$ cat src/rtl/uart_wb_bridge.sv
// uart_wb_bridge: ASCII-hex command bridge from a byte UART to a 32-bit
// Wishbone master. Frames look like 'L' + 24 hex digits (cmd, addr, data)
// and each one is answered with 'S' + 24 hex digits (status, addr, data) + LF.
module uart_wb_bridge (
  input  logic        clk,
  input  logic        rst,
  input  logic        rx_byte_available,
  input  logic [7:0]  rx_byte,
  input  logic        tx_ready,
  output logic [7:0]  tx_byte,
  output logic        tx_byte_en,
  output logic        tx_finished,
  output logic        wbm_cyc_o,
  output logic        wbm_stb_o,
  output logic        wbm_we_o,
  output logic [3:0]  wbm_sel_o,
  output logic [31:0] wbm_adr_o,
  output logic [31:0] wbm_dat_o,
  input  logic [31:0] wbm_dat_i,
  input  logic        wbm_ack_i
);

  localparam logic [7:0] ChStart = 8'h4C;  // 'L'
  localparam logic [7:0] ChResp  = 8'h53;  // 'S'
  localparam logic [7:0] ChLf    = 8'h0A;

  typedef enum logic       {P_IDLE, P_COLLECT}               p_state_e;
  typedef enum logic [1:0] {M_IDLE, M_BUS, M_RESP}           m_state_e;
  typedef enum logic [1:0] {S_IDLE, S_SEND, S_GAP, S_FIN}    s_state_e;

  // Uppercase ASCII for one nibble.
  function automatic logic [7:0] hex_char(input logic [3:0] nib);
    return (nib < 4'd10) ? (8'h30 + {4'h0, nib}) : (8'h37 + {4'h0, nib});
  endfunction

  // ---------------------------------------------------------------- parser
  p_state_e    p_state_q;
  logic        rx_prev_q;
  logic [4:0]  digit_cnt_q;
  logic [95:0] frame_q;
  logic        cmd_ready_q;

  logic       rx_edge;
  logic       hex_vld;
  logic [3:0] hex_nib;

  assign rx_edge = rx_byte_available & ~rx_prev_q;

  // Classify the incoming byte as a hex digit and decode its value.
  // NOTE: every output of a combinational block gets a default first so no latch is inferred.
  always_comb begin
    hex_vld = 1'b0;
    hex_nib = 4'h0;
    if (rx_byte >= 8'h30 && rx_byte <= 8'h39) begin
      hex_vld = 1'b1;
      hex_nib = rx_byte[3:0];
    end else if ((rx_byte >= 8'h41 && rx_byte <= 8'h46) ||
                 (rx_byte >= 8'h61 && rx_byte <= 8'h66)) begin
      hex_vld = 1'b1;
      hex_nib = rx_byte[3:0] + 4'd9;
    end
  end

  // Frame parser: one byte per rising edge of the strobe, 24 digits shifted in MSB first.
  // NOTE: sequential state is updated with non-blocking assignments only, so every
  // register samples the values from before the edge.
  always_ff @(posedge clk or negedge rst) begin
    if (!rst) begin
      p_state_q   <= P_IDLE;
      rx_prev_q   <= 1'b0;
      digit_cnt_q <= '0;
      frame_q     <= '0;
      cmd_ready_q <= 1'b0;
    end else begin
      rx_prev_q   <= rx_byte_available;
      cmd_ready_q <= 1'b0;
      if (rx_edge) begin
        case (p_state_q)
          P_IDLE: begin
            if (rx_byte == ChStart) begin
              p_state_q   <= P_COLLECT;
              digit_cnt_q <= '0;
            end
          end
          P_COLLECT: begin
            if (hex_vld) begin
              frame_q <= {frame_q[91:0], hex_nib};
              if (digit_cnt_q == 5'd23) begin
                cmd_ready_q <= 1'b1;
                p_state_q   <= P_IDLE;
              end else begin
                digit_cnt_q <= digit_cnt_q + 5'd1;
              end
            end else if (rx_byte == ChStart) begin
              digit_cnt_q <= '0;
            end else begin
              p_state_q <= P_IDLE;
            end
          end
          default: p_state_q <= P_IDLE;
        endcase
      end
    end
  end

  // ---------------------------------------------------------------- master
  m_state_e    m_state_q;
  logic        cyc_q;
  logic        we_q;
  logic [3:0]  sel_q;
  logic [31:0] adr_q;
  logic [31:0] dat_q;
  logic [7:0]  timer_q;
  logic [31:0] cmd_q;
  logic [31:0] rsp_status_q;
  logic [31:0] rsp_adr_q;
  logic [31:0] rsp_data_q;

  s_state_e    s_state_q;
  logic        handoff;

  assign handoff = (m_state_q == M_RESP) && (s_state_q == S_IDLE);

  // Bus master: decode the command, run at most one Wishbone cycle, build the response.
  always_ff @(posedge clk or negedge rst) begin
    if (!rst) begin
      m_state_q    <= M_IDLE;
      cyc_q        <= 1'b0;
      we_q         <= 1'b0;
      sel_q        <= 4'h0;
      adr_q        <= '0;
      dat_q        <= '0;
      timer_q      <= '0;
      cmd_q        <= '0;
      rsp_status_q <= '0;
      rsp_adr_q    <= '0;
      rsp_data_q   <= '0;
    end else begin
      case (m_state_q)
        M_IDLE: begin
          if (cmd_ready_q) begin
            cmd_q     <= frame_q[95:64];
            rsp_adr_q <= frame_q[63:32];
            if (frame_q[67:64] == 4'd1 || frame_q[67:64] == 4'd2) begin
              cyc_q     <= 1'b1;
              we_q      <= (frame_q[67:64] == 4'd1);
              sel_q     <= 4'hF;
              adr_q     <= frame_q[63:32];
              dat_q     <= frame_q[31:0];
              timer_q   <= '0;
              m_state_q <= M_BUS;
            end else begin
              rsp_status_q <= ~frame_q[95:64];
              rsp_data_q   <= '0;
              m_state_q    <= M_RESP;
            end
          end
        end
        M_BUS: begin
          if (wbm_ack_i) begin
            cyc_q        <= 1'b0;
            we_q         <= 1'b0;
            sel_q        <= 4'h0;
            rsp_status_q <= ~cmd_q;
            rsp_data_q   <= we_q ? dat_q : wbm_dat_i;
            m_state_q    <= M_RESP;
          end else if (timer_q == 8'hFF) begin
            cyc_q        <= 1'b0;
            we_q         <= 1'b0;
            sel_q        <= 4'h0;
            rsp_status_q <= '0;
            rsp_data_q   <= '0;
            m_state_q    <= M_RESP;
          end else begin
            timer_q <= timer_q + 8'd1;
          end
        end
        M_RESP: begin
          if (handoff) m_state_q <= M_IDLE;
        end
        default: m_state_q <= M_IDLE;
      endcase
    end
  end

  assign wbm_cyc_o = cyc_q;
  assign wbm_stb_o = cyc_q;
  assign wbm_we_o  = we_q;
  assign wbm_sel_o = sel_q;
  assign wbm_adr_o = adr_q;
  assign wbm_dat_o = dat_q;

  // ------------------------------------------------------------ serializer
  logic [4:0]  s_idx_q;
  logic [95:0] s_frame_q;
  logic [7:0]  tx_byte_q;
  logic        tx_en_q;
  logic        tx_fin_q;

  // Serializer: 'S', 24 digits, LF; one byte per tx_ready sample, then a gap cycle.
  always_ff @(posedge clk or negedge rst) begin
    if (!rst) begin
      s_state_q <= S_IDLE;
      s_idx_q   <= '0;
      s_frame_q <= '0;
      tx_byte_q <= '0;
      tx_en_q   <= 1'b0;
      tx_fin_q  <= 1'b0;
    end else begin
      tx_en_q  <= 1'b0;
      tx_fin_q <= 1'b0;
      case (s_state_q)
        S_IDLE: begin
          if (handoff) begin
            s_frame_q <= {rsp_status_q, rsp_adr_q, rsp_data_q};
            s_idx_q   <= '0;
            s_state_q <= S_SEND;
          end
        end
        S_SEND: begin
          if (tx_ready) begin
            tx_en_q <= 1'b1;
            if (s_idx_q == 5'd0) begin
              tx_byte_q <= ChResp;
            end else if (s_idx_q == 5'd25) begin
              tx_byte_q <= ChLf;
            end else begin
              tx_byte_q <= hex_char(s_frame_q[95:92]);
              s_frame_q <= {s_frame_q[91:0], 4'h0};
            end
            if (s_idx_q == 5'd25) begin
              s_state_q <= S_FIN;
            end else begin
              s_idx_q   <= s_idx_q + 5'd1;
              s_state_q <= S_GAP;
            end
          end
        end
        S_GAP: s_state_q <= S_SEND;
        S_FIN: begin
          tx_fin_q  <= 1'b1;
          s_state_q <= S_IDLE;
        end
        default: s_state_q <= S_IDLE;
      endcase
    end
  end

  assign tx_byte     = tx_byte_q;
  assign tx_byte_en  = tx_en_q;
  assign tx_finished = tx_fin_q;

endmodule

$ cat config.mk
export PLATFORM = asap7
export DESIGN_NAME = uart_wb_bridge
export DESIGN_NICKNAME = d
export VERILOG_FILES = /design/src/rtl/uart_wb_bridge.sv
export SDC_FILE = /design/constraint.sdc
export NUM_CORES = 1
export LEC_CHECK = 0
export BUFFER_PORTS_ARGS = -buffer_cell BUFx4_ASAP7_75t_R
export CAP_MARGIN = 25
export CORE_ASPECT_RATIO = 1.2
export CORE_MARGIN = 1
export CORE_UTILIZATION = 55
export CORNER = BC
export DETAILED_ROUTE_END_ITERATION = 10
export MAX_ROUTING_LAYER = M5
export PLACE_DENSITY = 0.77
export SLEW_MARGIN = 10
export SYNTH_ARGS = -nofsm -noshare
export SYNTH_HDL_FRONTEND = slang
export SYNTH_SLANG_ARGS = --single-unit
$ cat constraint.sdc
# times in ps, capacitances in fF
create_clock -name clk -period 270 [get_ports clk]
set_input_delay 13.5 -clock clk [delete_from_list [all_inputs] [get_ports clk]]
set_output_delay 13.5 -clock clk [all_outputs]
set_load 1 [all_outputs]
$ cat asap7_excerpts/config.mk
# Some lines of asap7/config.mk
# A value set with ?= is a default, which the design's own settings replace.
export DONT_USE_CELLS          = *x1p*_ASAP7* *xp*_ASAP7*
export DONT_USE_CELLS          += SDF* ICG*
export IO_PLACER_H             ?= M4
export IO_PLACER_V             ?= M5
export MIN_ROUTING_LAYER       ?= M2
export MIN_CLK_ROUTING_LAYER   ?= M4
export MAX_ROUTING_LAYER       ?= M7
$ cat asap7_excerpts/tech.lef
# Some lines of asap7/lef/asap7_tech_1x_201209.lef
LAYER M1
  TYPE ROUTING ;
  DIRECTION VERTICAL ;
  PITCH 0.036 ;
  WIDTH 0.018 ;
END M1
LAYER M2
  TYPE ROUTING ;
  DIRECTION HORIZONTAL ;
  WIDTH 0.018 ;
  PITCH 0.045 0.036 ;
END M2
LAYER M3
  TYPE ROUTING ;
  DIRECTION VERTICAL ;
  PITCH 0.036 ;
  WIDTH 0.018 ;
END M3
LAYER M4
  TYPE ROUTING ;
  DIRECTION HORIZONTAL ;
  PITCH 0.048 ;
  WIDTH 0.024 ;
END M4
LAYER M5
  TYPE ROUTING ;
  DIRECTION VERTICAL ;
  PITCH 0.048 ;
  WIDTH 0.024 ;
END M5
LAYER M6
  TYPE ROUTING ;
  DIRECTION HORIZONTAL ;
  PITCH 0.064 ;
  WIDTH 0.032 ;
END M6
LAYER M7
  TYPE ROUTING ;
  DIRECTION VERTICAL ;
  PITCH 0.064 ;
  WIDTH 0.032 ;
  TYPE ROUTING ;
  DIRECTION VERTICAL ;
END M7
# Some lines of asap7/lef/asap7sc7p5t_28_R_1x_220121a.lef
SITE asap7sc7p5t
  CLASS CORE ;
  SIZE 0.054 BY 0.270 ;
END asap7sc7p5t
$ cat asap7_excerpts/setRC.tcl
# Some lines of asap7/setRC.tcl
# kohm/um and fF/um, for estimates until the routed wires are extracted.
set_layer_rc -layer M2 -resistance 4.62311E-02 -capacitance 1.84542E-01
set_layer_rc -layer M3 -resistance 3.63251E-02 -capacitance 1.53955E-01
set_layer_rc -layer M4 -resistance 2.03083E-02 -capacitance 1.89434E-01
set_layer_rc -layer M5 -resistance 1.93005E-02 -capacitance 1.71593E-01
set_layer_rc -layer M6 -resistance 1.18619E-02 -capacitance 1.76146E-01
set_layer_rc -layer M7 -resistance 1.25311E-02 -capacitance 1.47030E-01
set_wire_rc -signal -resistance 3.23151E-02 -capacitance 1.73323E-01
set_wire_rc -clock -resistance 5.13971E-02 -capacitance 1.44549E-01
$ cat asap7_excerpts/cells.lib
/* An excerpt, not the whole library; the values are those that the flow read. It holds, for a
   selection of cell families, the type with the most instances after synthesis (run 1). It also
   covers part of the worst setup path after synthesis (run 1). Some of that path's arcs have their
   delay table, with only the index points near the path's slews and loads. All files have the units
   and conditions of the first. Other cells, attributes and tables are omitted. */
/* asap7/lib/NLDM/asap7sc7p5t_AO_RVT_FF_nldm_211120.lib.gz */
library (asap7sc7p5t_AO_RVT_FF_nldm_211120) {
  delay_model : table_lookup;
  capacitive_load_unit (1,ff);
  leakage_power_unit : "1pW";
  time_unit : "1ps";
  voltage_unit : "1V";
  nom_temperature : 0;
  nom_voltage : 0.77;
  operating_conditions (PVT_0P77V_0C) {
    process : 1;
    temperature : 0;
    voltage : 0.77;
  }
  lu_table_template (delay_template_7x7_x1) {
    variable_1 : input_net_transition;
    variable_2 : total_output_net_capacitance;
  }
  cell (AO21x1_ASAP7_75t_R) {
    area : 0.08748;
    leakage_power () {
      value : 82.0151;
    }
    pin (Y) {
      direction : output;
      function : "(A1 * A2) + (B)";
      max_capacitance : 46.08;
      timing () {
        related_pin : "A1";
        timing_sense : positive_unate;
        timing_type : combinational;
        cell_fall (delay_template_7x7_x1) {
          index_1 ("20, 40, 80");
          index_2 ("0.72, 1.44");
          values ( \
            "18.6259, 20.8265", \
            "22.8343, 25.0844", \
            "28.8652, 31.261" \
          );
        }
      }
    }
    pin (A1) {
      direction : input;
      capacitance : 0.620008;
      rise_capacitance : 0.620008;
      fall_capacitance : 0.611597;
    }
    pin (A2) {
      direction : input;
      capacitance : 0.634173;
      rise_capacitance : 0.634173;
      fall_capacitance : 0.634001;
    }
    pin (B) {
      direction : input;
      capacitance : 0.634463;
      rise_capacitance : 0.626818;
      fall_capacitance : 0.634463;
    }
  }
}
/* asap7/lib/NLDM/asap7sc7p5t_INVBUF_RVT_FF_nldm_220122.lib.gz */
library (asap7sc7p5t_INVBUF_RVT_FF_nldm_211120) {
  lu_table_template (delay_template_7x7_x1) {
    variable_1 : input_net_transition;
    variable_2 : total_output_net_capacitance;
  }
  cell (BUFx2_ASAP7_75t_R) {
    area : 0.0729;
    leakage_power () {
      value : 86.9786;
    }
    pin (Y) {
      direction : output;
      function : "A";
      max_capacitance : 92.16;
      timing () {
        related_pin : "A";
        timing_sense : positive_unate;
        timing_type : combinational;
        cell_fall (delay_template_7x7_x1) {
          index_1 ("5, 10, 20");
          index_2 ("5.76, 11.52");
          values ( \
            "19.421, 26.363", \
            "21.0313, 27.9712", \
            "24.1683, 31.066" \
          );
        }
      }
    }
    pin (A) {
      direction : input;
      capacitance : 0.577042;
      rise_capacitance : 0.577042;
      fall_capacitance : 0.576706;
    }
  }
  cell (INVx2_ASAP7_75t_R) {
    area : 0.05832;
    pin (Y) {
      direction : output;
      function : "!A";
      max_capacitance : 92.16;
      timing () {
        related_pin : "A";
        timing_sense : negative_unate;
        timing_type : combinational;
        cell_fall (delay_template_7x7_x1) {
          index_1 ("10, 20, 40, 80");
          index_2 ("5.76, 11.52");
          values ( \
            "11.1566, 17.8942", \
            "14.151, 21.0103", \
            "18.3764, 26.9845", \
            "23.5895, 35.3561" \
          );
        }
      }
    }
    pin (A) {
      direction : input;
      capacitance : 1.32045;
      rise_capacitance : 1.31949;
      fall_capacitance : 1.32045;
    }
  }
}
/* asap7/lib/NLDM/asap7sc7p5t_SIMPLE_RVT_FF_nldm_211120.lib.gz */
library (asap7sc7p5t_SIMPLE_RVT_FF_nldm_250407) {
  lu_table_template (delay_template_7x7) {
    variable_1 : input_net_transition;
    variable_2 : total_output_net_capacitance;
  }
  cell (AND2x4_ASAP7_75t_R) {
    area : 0.1458;
    pin (Y) {
      direction : output;
      function : "(A * B)";
      max_capacitance : 184.32;
      timing () {
        related_pin : "B";
        timing_sense : positive_unate;
        timing_type : combinational;
        cell_fall (delay_template_7x7) {
          index_1 ("20, 40");
          index_2 ("5.76, 11.52");
          values ( \
            "20.4022, 24.2237", \
            "25.1844, 29.1194" \
          );
        }
      }
    }
    pin (A) {
      direction : input;
      capacitance : 1.12829;
      rise_capacitance : 1.12829;
      fall_capacitance : 1.10568;
    }
    pin (B) {
      direction : input;
      capacitance : 1.0873;
      rise_capacitance : 1.08537;
      fall_capacitance : 1.0873;
    }
  }
  cell (AND3x1_ASAP7_75t_R) {
    area : 0.08748;
    cell_leakage_power : 64.4823;
    leakage_power () {
      value : 64.4823;
    }
    pin (Y) {
      direction : output;
      function : "(A * B * C)";
      max_capacitance : 46.08;
    }
    pin (A) {
      direction : input;
      capacitance : 0.653322;
      rise_capacitance : 0.652422;
      fall_capacitance : 0.653322;
    }
    pin (B) {
      direction : input;
      capacitance : 0.612447;
      rise_capacitance : 0.612447;
      fall_capacitance : 0.601276;
    }
    pin (C) {
      direction : input;
      capacitance : 0.645417;
      rise_capacitance : 0.645417;
      fall_capacitance : 0.633478;
    }
  }
}
/* asap7/lib/NLDM/asap7sc7p5t_SEQ_RVT_FF_nldm_220123.lib */
library (asap7sc7p5t_SEQ_RVT_FF_nldm_220123) {
  lu_table_template (delay_template_7x7) {
    variable_1 : input_net_transition;
    variable_2 : total_output_net_capacitance;
  }
  cell (DFFASRHQNx1_ASAP7_75t_R) {
    area : 0.37908;
    leakage_power () {
      value : 190.671;
    }
    pin (QN) {
      direction : output;
      function : "IQN";
      max_capacitance : 46.08;
      timing () {
        related_pin : "CLK";
        timing_sense : non_unate;
        timing_type : rising_edge;
        cell_rise (delay_template_7x7) {
          index_1 ("5, 10, 20");
          index_2 ("2.88, 5.76");
          values ( \
            "46.3054, 55.9834", \
            "47.8334, 57.5094", \
            "50.5411, 60.2201" \
          );
        }
      }
    }
    pin (CLK) {
      direction : input;
      capacitance : 0.503152;
      rise_capacitance : 0.503152;
      fall_capacitance : 0.502958;
    }
    pin (D) {
      direction : input;
      capacitance : 0.623429;
      rise_capacitance : 0.623429;
      fall_capacitance : 0.620511;
    }
    pin (RESETN) {
      direction : input;
      capacitance : 0.802909;
      rise_capacitance : 0.802909;
      fall_capacitance : 0.800303;
    }
    pin (SETN) {
      direction : input;
      capacitance : 1.16446;
      rise_capacitance : 1.16211;
      fall_capacitance : 1.16446;
    }
    ff (IQN,IQNN) {
      clear : "!SETN";
      clocked_on : "CLK";
      next_state : "!D";
      preset : "!RESETN";
    }
  }
}
# Yosys cells after proc, flatten, opt, wreduce, memory -nomap -nowiden
# Index checks and enable logic that the tools add are counted.
dict set report classes {
  mux 69
  addsub 6
  order_cmp 7
  reduce_logical 23
  eq_ne 23
  n_bitwise 5
}
# operator n
set ops {}
lappend ops {{$mux 96} 4}
lappend ops {{$mux 32} 8}
lappend ops {{$pmux 96 s2} 1}
lappend ops {{$pmux 32 s2} 2}
lappend ops {{$not 32->32} 2}
lappend ops {{$mux 8} 4}
lappend ops {{$mux 5} 6}
lappend ops {{$mux 4} 6}
lappend ops {{$mux 7} 3}
lappend ops {{$ne 2x2->1 const B} 10}
lappend ops {{$pmux 5 s2} 2}
lappend ops {{$mux 1} 19}
lappend ops {{$ge 8x7->1 const B} 2}
lappend ops {{$le 8x7->1 const B} 2}
lappend ops {{$pmux 8 s2} 1}
lappend ops {{$add 6x4->7 const A} 2}
lappend ops {{$mux 2} 7}
lappend ops {{$reduce_and 4->1} 3}
lappend ops {{$add 5x1->5 const B} 2}
lappend ops {{$eq 5x5->1 const B} 2}
lappend ops {{$reduce_and 5->1} 2}
lappend ops {{$reduce_and 3->1} 3}
lappend ops {{$add 8x1->8 const B} 1}
lappend ops {{$eq 8x7->1 const B} 1}
lappend ops {{22 further kinds} 38}
dict set report totals {
  input_bits 45
  regBits 425
  wordCells 155
  out_inout_bits 81
}

# Logic depth before layout (Yosys ltp)
# Gate-level depths: netlist (run 1).
dict set report logic_depth {
  word_depth 8
  ltp_mapped 9
  mapped_depth_nobuf 7
}

# Least setup slack after synthesis (run 1)
# Ideal clock, no wire load.
dict set report synth_path {
  path_kind {register to register}
  startpoint {register s_state_q[0]}
  endpoint {register s_frame_q[86]}
  stages_incl_launch_ff 10
  period_less_slack_ps 234.4
  setup_ps 15.3
  path_buffers 2
  t_required_ps 254.7
  slack_ps 35.6
  arrival_time_ps 219.1
  cell_sequence {DFFASRHQNx1 > INVx2 > AND2x4 > NAND2x2 > INVx1 > OA22x2 > BUFx2 > BUFx2 > AO21x1 > OAI21x1}
}
dict set report synth_between {
  elab_chain_len 4
  word_cells_on_any_way 10
  classes_between {eq/ne (5); mux (1); reduce/logical (4)}
}
# element line
set synth_rtl {}
lappend synth_rtl {{from (decl)} 119} ;# s_state_e s_state_q;
lappend synth_rtl {{from (signal assigned)} 203} ;# s_state_q <= S_IDLE;
lappend synth_rtl {{from (signal assigned)} 217} ;# s_state_q <= S_SEND;
lappend synth_rtl {{from (signal assigned)} 232} ;# s_state_q <= S_FIN;
lappend synth_rtl {{$logic_not 2->1} {122, 212}}
lappend synth_rtl {{$logic_and 1x1->1} 122} ;# assign handoff = (m_state_q == M_RESP) && (s_state_q == S_IDLE);
lappend synth_rtl {{$ne 2x2->1 (no line)} n/a}
lappend synth_rtl {{$reduce_and 5->1 (no line)} n/a}
lappend synth_rtl {{to (signal assigned)} 215} ;# s_frame_q <= {rsp_status_q, rsp_adr_q, rsp_data_q};
lappend synth_rtl {{to (signal assigned)} 229} ;# s_frame_q <= {s_frame_q[91:0], 4'h0};
lappend synth_rtl {{to (decl)} 195} ;# logic [95:0] s_frame_q;
# Several ways; a longest one is shown, not always the timed one.
# A chain may end at the register's enable or synchronous reset.

# Worst setup path after layout (run 1)
dict set report layout_path {
  startpoint {register s_state_q[0]}
  endpoint {register s_frame_q[38]}
}
# Same word-level chain as after synthesis.

# The excerpt's cells in the synthesized netlist (run 1)
# cell n area_um2
set synth_cells_by_type {}
lappend synth_cells_by_type {DFFASRHQNx1 420 159.214}
lappend synth_cells_by_type {AO21x1 227 19.858}
lappend synth_cells_by_type {AND3x1 223 19.508}
lappend synth_cells_by_type {BUFx2 143 10.425}
lappend synth_cells_by_type {AND2x4 1 0.146}
lappend synth_cells_by_type {INVx2 1 0.058}
lappend synth_cells_by_type {{types not in the excerpt (30)} 903 86.109}
lappend synth_cells_by_type {total 1918 295.318}

# Worst setup path after synthesis (run 1), arc by arc
# Ideal clock, no wire load.
dict set report synth_launch {
  path_kind {register to register}
  launch_clock_arrival_ps 0.0
}
# cell arc edge_in_out input_transition_ps fanout load_cap_fF cell_delay_ps
set synth_path_arcs {}
lappend synth_path_arcs {DFFASRHQNx1 {CLK -> QN} {rise -> rise} 0.0 5 4.19 49.2}
lappend synth_path_arcs {INVx2 {A -> Y} {rise -> fall} 34.9 9 6.20 17.9}
lappend synth_path_arcs {AND2x4 {B -> Y} {fall -> fall} 22.6 9 8.83 23.1}
lappend synth_path_arcs {NAND2x2 {B -> Y} {fall -> rise} 14.5 9 7.53 18.0}
lappend synth_path_arcs {INVx1 {A -> Y} {rise -> fall} 27.4 2 1.19 10.1}
lappend synth_path_arcs {OA22x2 {B2 -> Y} {fall -> fall} 12.3 4 2.78 23.3}
lappend synth_path_arcs {BUFx2 {A -> Y} {fall -> fall} 12.0 10 5.93 21.9}
lappend synth_path_arcs {BUFx2 {A -> Y} {fall -> fall} 17.7 10 9.54 28.0}
lappend synth_path_arcs {AO21x1 {A1 -> Y} {fall -> fall} 26.5 1 1.38 22.0}
lappend synth_path_arcs {OAI21x1 {B -> Y} {fall -> rise} 10.7 1 0.62 5.7}
dict set report synth_capture {
  arrival_time_ps 219.1
  t_required_ps 254.7
  slack_ps 35.6
}

==> results.py, run 1 <==
metrics = {
    "timing": {
        "period_minus_slack_ps": 266,
        "rsz0062_at_grt": "no",
        "holdWs_ps": 1.12,
        "fmax_mhz": 3760,
        "worst_slew_pin_slew_ps": 162,
        "tns_ps": 0,
        "relSlewSlack_pct": 49.4,
        "post-route-period-util_pct": 98.6,
        "slew_violations": 0,
        "final-setup-viol-count": 0,
        "worst_slack_ps": 3.89,
        "fin_skew_ps": 6.89,
        "hold_violations": 0,
    },
    "placement": {
        "place_area_um2": 326,
        "place_ws_ps": 9.62,
        "placed_cells": 2544,
        "hpwlAfterDp_um": 3890,
        "gp_congestion": 0.616,
        "io_buffers": 124,
    },
    "global_routing": {
        "grt_pass1_wl_um": 9670,
        "globalRouteTotalUtil_pct": 14.9,
        "grt_max_degree": 96,
        "grt_pass1_vias": 18200,
        "grt_overflow": 0,
    },
    "final_layout": {
        "syn2layout_area_growth_pct": 15.9,
        "regArea_um2": 159,
        "nets": 2519,
        "multi_input_area_um2": 117,
        "layout-drive-gt1-share_pct": 23.7,
        "fin_area_um2": 342,
        "final_util_pct": 64.5,
        "diodes": 0,
        "fillers": 2558,
        "layout.cells.non_filler": 2675,
    },
    "power_and_ir_drop": {
        "power.density_mw_per_mm2": 17400,
        "leakage_nw": 181,
        "p_total_mw": 5.94,
        "ir_drop_v": 0.0111,
    },
    "worst_setup_path": {
        "cp-start-kind": "flop",
        "required_ps": 323,
        "crit_type": "flop to flop",
        "cp.arrival_ps": 319,
        "end_kind": "flop",
        "worstPathMaxFanout": 77,
    },
    "detailed_routing": {
        "drt_iter0_drc": 594,
        "vias_per_cell": 7.48,
        "wl_um": 6080,
        "vias": 20000,
        "drc": 0,
        "avgRoutedWirePerCell_um": 2.27,
        "firstDrtPassIters": 4,
        "antenna_left": 0,
    },
    "outcome": {
        "status": "finished, final reports clean",
    },
    "clocking": {
        "cts.clk_slew.worst_paths_ps": 16,
        "clock_path_buffers": 3,
        "htree_levels": 1,
        "cts_root_buffer": "BUFx8",
        "cts_setup_buffers": 0,
        "insertion_delay_ps": 72,
        "cts_made_buffers": 21,
        "cts_tree": "done",
        "clock_sinks": 420,
    },
    "die": {
        "die_area_um2": 634,
        "fp.dieW_um": 23.2,
        "fp-row-count": 93,
        "die_h_um": 27.4,
        "initial_core_util_pct": 55.7,
        "core_area_um2": 530,
        "num_io_pins": 126,
    },
    "min_path": {
        "hp-class": "primary input to asynchronous set/reset pin",
    },
    "job": {
        "cap_violations": 0,
    },
    "yosys": {
        "yosys_warnings": 1,
        "seq_area_frac_synth_pct": 53.9,
        "synthesis.area_um2": 295,
        "synth_seq_cells": 420,
        "synth_area_per_cell_um2": 0.154,
        "synth_cell_types": 36,
        "synthCells": 1918,
    },
}
layout by cell type (no fill, tap or decap), types with 4 or more instances in the layout:
cell,count
AND2x2,132
AND3x1,223
AND4x1,8
AO21x1,227
AO32x1,38
AOI21x1,192
BUFx16f,18
BUFx2,94
BUFx3,33
BUFx4,123
BUFx6f,27
BUFx8,9
DFFASRHQNx1,420
INVx1,138
NAND2x1,119
NOR2x1,12
OA211x2,9
OA21x2,115
OAI21x1,72
OR2x2,4
OR3x1,11
OR4x1,4
TIEHIx1,420
cell families (layout without fill, tap and decap cells):
| family | Yosys count | in the layout | synth area share (%) |
|---|---|---|---|
| AND/OR/NAND/NOR | 523 | 523 | 15.7 |
| AO/OA/AOI/OAI | 664 | 664 | 23.5 |
| XOR/XNOR | 5 | 5 | 0.272 |
| buffers and inverters | 304 | 456 | 6.61 |
| other | 2 | 421 | 0.0296 |
| flip-flops | 420 | 420 | 53.9 |
flip-flops by register name (all words and copies together), names as in the netlist, 8 cells and up:
register      cells
rsp_data_q       32
s_frame_q        96
frame_q          96
cmd_q            32
wbm_adr_o        32
timer_q           8
rsp_status_q     32
rsp_adr_q        32
wbm_dat_o        32
Yosys cell counts, drive strengths merged:
cell | count | area, µm²
DFFASRHQN | 420 | 159
AO21 | 227 | 19.9
AND3 | 223 | 19.5
AOI21 | 192 | 22.4
BUF | 164 | 13.4
INV | 140 | 6.14
AND2 | 133 | 11.7
NAND2 | 122 | 10.7
OA21 | 115 | 11.7
OAI21 | 72 | 8.40
AO32 | 38 | 4.43
NOR2 | 12 | 1.05
OR3 | 12 | 1.05
AND4 | 9 | 0.919
OA211 | 9 | 1.05
OR2 | 4 | 0.350
OR4 | 4 | 0.408
AOI22 | 3 | 0.437
OAI22 | 3 | 0.437
XOR2 | 3 | 0.481
AND5 | 2 | 0.233
AO221 | 2 | 0.292
AO22 | 2 | 0.262
XNOR2 | 2 | 0.321
NAND3 | 1 | 0.160
NOR3 | 1 | 0.160
OA22 | 1 | 0.146
TIEHI | 1 | 0.0437
TIELO | 1 | 0.0437
metal layers:
| metal | global-route usage [%] | up-vias | routed length, µm |
|---|---|---|---|
| M1 | - | 7183 | - |
| M2 | 27.8 | 11400 | 2120 |
| M3 | 24.7 | 1329 | 3220 |
| M4 | 1.77 | 104 | 639 |
| M5 | 1.48 | 0 | 93 |
| M6 | - | 0 | 0 |
| M7 | - | - | 0 |
area by class of cell:
cell class | instances | share of cell area [%]
tap | 186 | 1.59
multi-input combinational | 1192 | 34.1
clock inverter | 11 | 0.661
tie | 421 | 5.38
inverter | 140 | 1.80
sequential | 420 | 46.5
timing repair buffer | 278 | 7.85
clock buffer | 27 | 2.09
critical path: stages, from the launching register on:
cell	delay, ps
DFFASRHQNx1	47
INVx2	10
AND2x4	21
NAND2x2	21
INVx2	19
OA22x2	30
BUFx6f	28
AO21x1	35
OAI21x1	6
worst paths after layout:
check	cells past startpoint	slack (ps)	from	endpoint
max reg2reg	8	4	s_state_q[0]	s_frame_q[38]
min in group clk	5	3	wbm_ack_i	timer_q[3]
max	8	4	s_state_q[0]	s_frame_q[38]
max in group asynchronous	5	208	rst	s_frame_q[76]
min reg2reg	1	39	tx_byte[1]	tx_byte[1]
min	5	1	rst	s_frame_q[11]
where the power goes:
group          leakage, nW  internal (mW)  total, mW  switching [mW]
sequential            46.3           2.12       2.33           0.211
clock                 8.00          0.775       1.62           0.847
combinational          127          0.892       1.99            1.10
total                  181           3.79       5.94            2.16
timing repair:
action                                  CTS  global route
hold buffers                             93             0
endpoints found under the setup margin    0            61
hold endpoints to repair                150             0
(Power assumes the default switching activity.)
==> run 2: changes to the inputs <==
SETUP_SLACK_MARGIN = 50.0   (was not set)
==> run 2 against run 1 <==
The run now ends with hold timing unresolved. Die area did not move. Flip-flop and latch count did not move. Global-route usage rose by 0.11 points. Via count rose by 1.4%. Total power rose by 3.1%. Critical path depth fell by 1. Count of clock-buffer cells in the layout rose by 4. Core utilization rose by 1.1 points. Maximum frequency rose by 11%. Non-clock buffer count rose by 44. Design area rose by 1.6%.
==> results.py, run 2 (synthesized netlist as in run 1, its figures left out) <==
metrics = {
    "worst_setup_path": {
        "path_cells": "BUFx3 -> INVx2 -> BUFx3 -> NAND2x2 -> BUFx10 -> AO21x1 -> OAI21x1",
        "path_delay_family": "buffers and inverters",
        "critPathMaxStageDelay_ps": 45,
        "cpMostUsedCell": "BUFx3",
        "end_kind": "flop",
        "required_ps": 321,
        "crit_buf_inv": 4,
        "worstPathMaxFanout": 95,
        "crit_type": "flop to flop",
        "cp-start-kind": "flop",
        "cp.arrival_ps": 290,
        "crit_slowest_cell": "DFFASRHQNx1",
    },
    "timing": {
        "holdWs_ps": -5.58,
        "worst_slew_pin_slew_ps": 214,
        "period_minus_slack_ps": 239,
        "hold_violations": 2,
        "fmax_mhz": 4180,
        "tns_ps": 0,
        "rsz0062_at_grt": "yes",
        "relSlewSlack_pct": 33.0,
        "worst_slack_ps": 30.8,
        "fin_skew_ps": 10.2,
        "final-setup-viol-count": 0,
        "slew_violations": 0,
        "post-route-period-util_pct": 88.6,
    },
    "placement": {
        "place_ws_ps": 1.48,
        "hpwlAfterDp_um": 3890,
        "io_buffers": 124,
        "gp_congestion": 0.608,
    },
    "power_and_ir_drop": {
        "ir_drop_v": 0.0119,
        "power.density_mw_per_mm2": 17600,
        "leakage_nw": 190,
    },
    "final_layout": {
        "layout-drive-gt1-share_pct": 25.4,
        "nets": 2565,
        "fillers": 2561,
        "reg_top3": "frame_q (96), s_frame_q (96)",
        "diodes": 0,
        "final_cell_mix": "DFFASRHQNx1 (420), TIEHIx1 (420), AO21x1 (227)",
        "syn2layout_area_growth_pct": 17.8,
    },
    "clocking": {
        "clock_sinks": 420,
        "htree_levels": 1,
        "clock_path_buffers": 3,
        "insertion_delay_ps": 74,
        "cts_made_buffers": 21,
        "cts.clk_slew.worst_paths_ps": 18,
        "cts_tree": "done",
        "cts_root_buffer": "BUFx8",
    },
    "die": {
        "initial_core_util_pct": 55.7,
        "core_area_um2": 530,
        "num_io_pins": 126,
        "fp-row-count": 93,
        "die_area_um2": 634,
        "die_h_um": 27.4,
        "fp.dieW_um": 23.2,
    },
    "global_routing": {
        "grt_pass1_vias": 18800,
        "grt_overflow": 0,
        "grt_pass1_wl_um": 9780,
        "globalRouteTotalUtil_pct": 15.0,
        "grt_max_degree": 96,
    },
    "detailed_routing": {
        "drt_iter0_drc": 537,
        "firstDrtPassIters": 5,
        "vias": 20300,
        "avgRoutedWirePerCell_um": 2.29,
        "wl_m2_um": 2060,
        "wl_m4_um": 691,
        "drc": 0,
        "wl_m3_um": 3330,
        "vias_per_cell": 7.47,
        "antenna_left": 0,
        "wl_um": 6220,
    },
    "outcome": {
        "violations": "hold timing",
        "status": "finished with violations",
    },
    "job": {
        "cap_violations": 0,
    },
    "min_path": {
        "hp-class": "primary input to asynchronous set/reset pin",
    },
}
## run 2: cell count changes in the layout (fill, tap and decap cells not counted), moves of 5 or more
cell / before / now
BUFx12f: 0 / 8
BUFx2: 94 / 88
BUFx3: 33 / 65
BUFx6f: 27 / 32
NAND2x2: 3 / 9
## run 2: routing by layer
layer,track usage (%),vias up,share of wire (%)
M7,-,-,0
M6,-,0,0
M5,1.93,0,2.2
M4,1.51,124,11
M3,25.1,1441,54
M2,27.5,11500,33
M1,-,7274,-
## run 2: area by class of cell
type                            count  area, µm²  area share (%)
Clock buffer                       31       7.71            2.22
Clock inverter                      4      0.627           0.180
Inverter                          140       6.21            1.79
Multi-Input combinational cell   1194        117            33.8
Sequential cell                   420        159            45.8
Tap cell                          186       5.42            1.56
Tie cell                          421       18.4            5.30
Timing Repair Buffer              322       32.7            9.40
## run 2: tightest hold or removal path: cells and delay by family
| family | cells | cell delay (ps) |
|---|---|---|
| buffers and inverters | 5 | 71 |
## run 2: worst paths after layout
path / from / to / slack (ps) / cells after the start
setup reg to reg: s_state_q[0] / s_frame_q[55] / 31 / 7
hold / removal: rst / frame_q[93] / -6 / 5
setup / recovery: s_state_q[0] / s_frame_q[55] / 31 / 7
min in group clk: wbm_dat_i[25] / rsp_data_q[25] / 1 / 5
hold reg to reg: cmd_q[22] / cmd_q[22] / 39 / 1
max in group asynchronous: rst / rsp_status_q[16] / 145 / 6
## run 2: power by group
| part | total, mW | switching (mW) | internal, mW | leakage [nW] |
|---|---|---|---|---|
| Sequential | 2.33 | 0.206 | 2.12 | 46.3 |
| Clock | 1.61 | 0.800 | 0.806 | 7.92 |
| Combinational | 2.19 | 1.16 | 1.03 | 136 |
| Total | 6.12 | 2.16 | 3.96 | 190 |
## run 2: through the flow
step	power, mW	cell area (µm²)	cells	utilization [%]
finish	6.12	348	2718	65.6
global route	6.28	348	2718	65.6
CTS	6.01	344	2690	64.9
detailed placement	4.28	326	2545	61.4
global placement	4.25	326	2545	61.4
floorplan	4.01	314	2337	-
## run 2: timing repair
action / 4_1_cts / 5_1_grt
pin swaps: 11 / 23
gates resized for setup: 39 / 31
endpoints found under the hold margin: 367 / 3
setup buffers: 24 / 18
hold buffers: 80 / 3
setup endpoints to repair: 218 / 158
gates cloned: 6 / 7
==> run 3: changes to the inputs <==
PLACE_DENSITY = 0.75   (was 0.77)
==> run 3 against run 2 <==
The run now ends clean. Via count is 0.38% lower. Design area increased by 0.35%. Clock skew is 1.2 ps lower. Count of clock-buffer cells in the layout down 1. Die area is the same. Flip-flop and latch count is the same. First-iteration DRC count up 5.2%. Cell count barely moved. Core utilization grew 0.23 points. Global-route usage about the same.
==> results.py, run 3 (synthesized netlist as in run 1, its figures left out) <==
metrics = {
    "placement": {
        "placed_cells": 2553,
        "io_buffers": 124,
        "hpwlAfterDp_um": 3910,
        "place_ws_ps": 31.4,
        "gp_congestion": 0.609,
        "place_area_um2": 326,
    },
    "global_routing": {
        "globalRouteTotalUtil_pct": 15.0,
        "grt_overflow": 0,
        "grt_pass1_wl_um": 9740,
        "grt_max_degree": 96,
        "grt_pass1_vias": 18500,
    },
    "die": {
        "core_area_um2": 530,
        "initial_core_util_pct": 55.7,
        "fp.dieW_um": 23.2,
        "fp-row-count": 93,
        "num_io_pins": 126,
        "die_h_um": 27.4,
        "die_area_um2": 634,
    },
    "power_and_ir_drop": {
        "leakage_nw": 193,
        "pwr-share-clk_pct": 26.8,
        "power_switching_mw": 2.15,
        "ir_drop_v": 0.00895,
        "pwr-share-comb_pct": 35.1,
        "seq_power_share_pct": 38.1,
        "switching_share_pct": 35.2,
        "p_int_mw": 3.96,
        "power.density_mw_per_mm2": 17500,
    },
    "timing": {
        "tns_ps": 0,
        "hold_violations": 0,
        "fin_skew_ps": 9.02,
        "rsz0062_at_grt": "yes",
        "post-route-period-util_pct": 83.0,
        "worst_slew_pin_slew_ps": 205,
        "final-setup-viol-count": 0,
        "holdWs_ps": 2.76,
        "period_minus_slack_ps": 224,
        "fmax_mhz": 4460,
        "slew_violations": 0,
        "relSlewSlack_pct": 35.8,
        "worst_slack_ps": 45.9,
    },
    "clocking": {
        "cts_root_buffer": "BUFx8",
        "cts_made_buffers": 21,
        "clock_path_buffers": 3,
        "insertion_delay_ps": 72,
        "htree_levels": 1,
        "cts.clk_slew.worst_paths_ps": 20,
        "cts_tree": "done",
        "clock_sinks": 420,
    },
    "final_layout": {
        "fillers": 2581,
        "syn2layout_area_growth_pct": 18.2,
        "fin_area_um2": 349,
        "layout.cells.non_filler": 2720,
        "layout-drive-gt1-share_pct": 25.6,
        "nets": 2566,
        "final_cell_mix": "DFFASRHQNx1 (420), TIEHIx1 (420), AO21x1 (227)",
        "diodes": 0,
        "reg_top3": "frame_q (96), s_frame_q (96)",
    },
    "worst_setup_path": {
        "cp-start-kind": "flop",
        "required_ps": 331,
        "cp.arrival_ps": 285,
        "end_kind": "flop",
        "cpMostUsedCell": "BUFx6f",
        "path_delay_family": "compound AO/OA/AOI/OAI gates",
        "crit_type": "flop to flop",
        "path_cells": "OR3x1 -> OR4x1 -> AO221x2 -> BUFx6f -> BUFx6f -> BUFx12f -> AO32x1",
        "critPathMaxStageDelay_ps": 46,
        "worstPathMaxFanout": 22,
        "crit_slowest_cell": "DFFASRHQNx1",
        "crit_buf_inv": 3,
        "reg2reg_slack_ps": 46,
    },
    "detailed_routing": {
        "firstDrtPassIters": 4,
        "avgRoutedWirePerCell_um": 2.28,
        "wl_um": 6210,
        "vias_per_cell": 7.43,
        "drt_iter0_drc": 565,
        "vias": 20200,
        "drc": 0,
        "antenna_left": 0,
    },
    "outcome": {
        "status": "finished, final reports clean",
    },
    "job": {
        "cap_violations": 0,
    },
    "min_path": {
        "hp-class": "primary input to flop",
    },
}
[run 3: changes by cell type in the layout (fill, tap and decap cells not counted), moves of 2 or more]
cell and change:
INVx3 +2, NAND2x1 -6, BUFx6f -4, NAND2x2 +4, INVx1 +3, BUFx2 -7, BUFx8 +3, INVx2 -3
BUFx12f +3, BUFx3 +4
[run 3: metal layers]
metal,part of all wire [%],track usage (%),wire length [µm],vias up
M4,10,1.42,624,137
M1,-,-,-,7275
M2,34,27.5,2130,11500
M3,54,25.3,3340,1340
M5,2.0,1.70,127,0
M7,0,-,0,-
M6,0,-,0,0
[run 3: power by group through the flow]
stage	clock network, mW	registers (mW)	logic (mW)
floorplan	0	2.34	1.67
global placement	0	2.38	1.90
detailed placement	0	2.38	1.93
CTS	1.64	2.33	2.04
global route	1.70	2.34	2.23
finish	1.64	2.33	2.14
[run 3: final timing paths]
kind | start | endpoint | cells after the start
worst min register to register | cmd_q[6] | cmd_q[6] | 1
worst max register to register | timer_q[2] | rsp_data_q[4] | 7
max in group asynchronous | rst | wbm_adr_o[2] | 6
worst max-delay path | timer_q[2] | rsp_data_q[4] | 7
worst min-delay path | wbm_dat_i[27] | rsp_data_q[27] | 5
min in group asynchronous | rst | wbm_dat_o[7] | 6
[run 3: what timing repair did]
action | in CTS | in global routing
endpoints found under the hold margin | 154 | 8
gates cloned | 1 | 9
setup buffers | 23 | 18
hold buffers | 74 | 6
setup endpoints to repair | 227 | 183
pin swaps | 7 | 31
[run 3: worst reg2reg max path, delay by kind of cell, from the launching register on]
family	cells	stage delay, ps
compound gates	2	62
flops	1	46
buf+inv	3	46
simple gates	2	59
[run 3: layout make-up]
class	instances	area, µm²	share of cell area (%)
multi-input cells	1192	117	33.6
flip-flops and latches	420	159	45.6
well taps	186	5.42	1.55
clock inverters	6	0.962	0.276
clock buffers	30	7.84	2.25
inverters	140	6.17	1.77
repair buffers	325	33.7	9.65
tie cells	421	18.4	5.28
[run 3: metrics by stage]
stage | utilization (%) | power, mW
2_1_floorplan | - | 4.01
3_3_place_gp | 61.5 | 4.28
3_5_place_dp | 61.5 | 4.31
4_1_cts | 64.8 | 6.01
5_1_grt | 65.8 | 6.26
6_report | 65.8 | 6.10
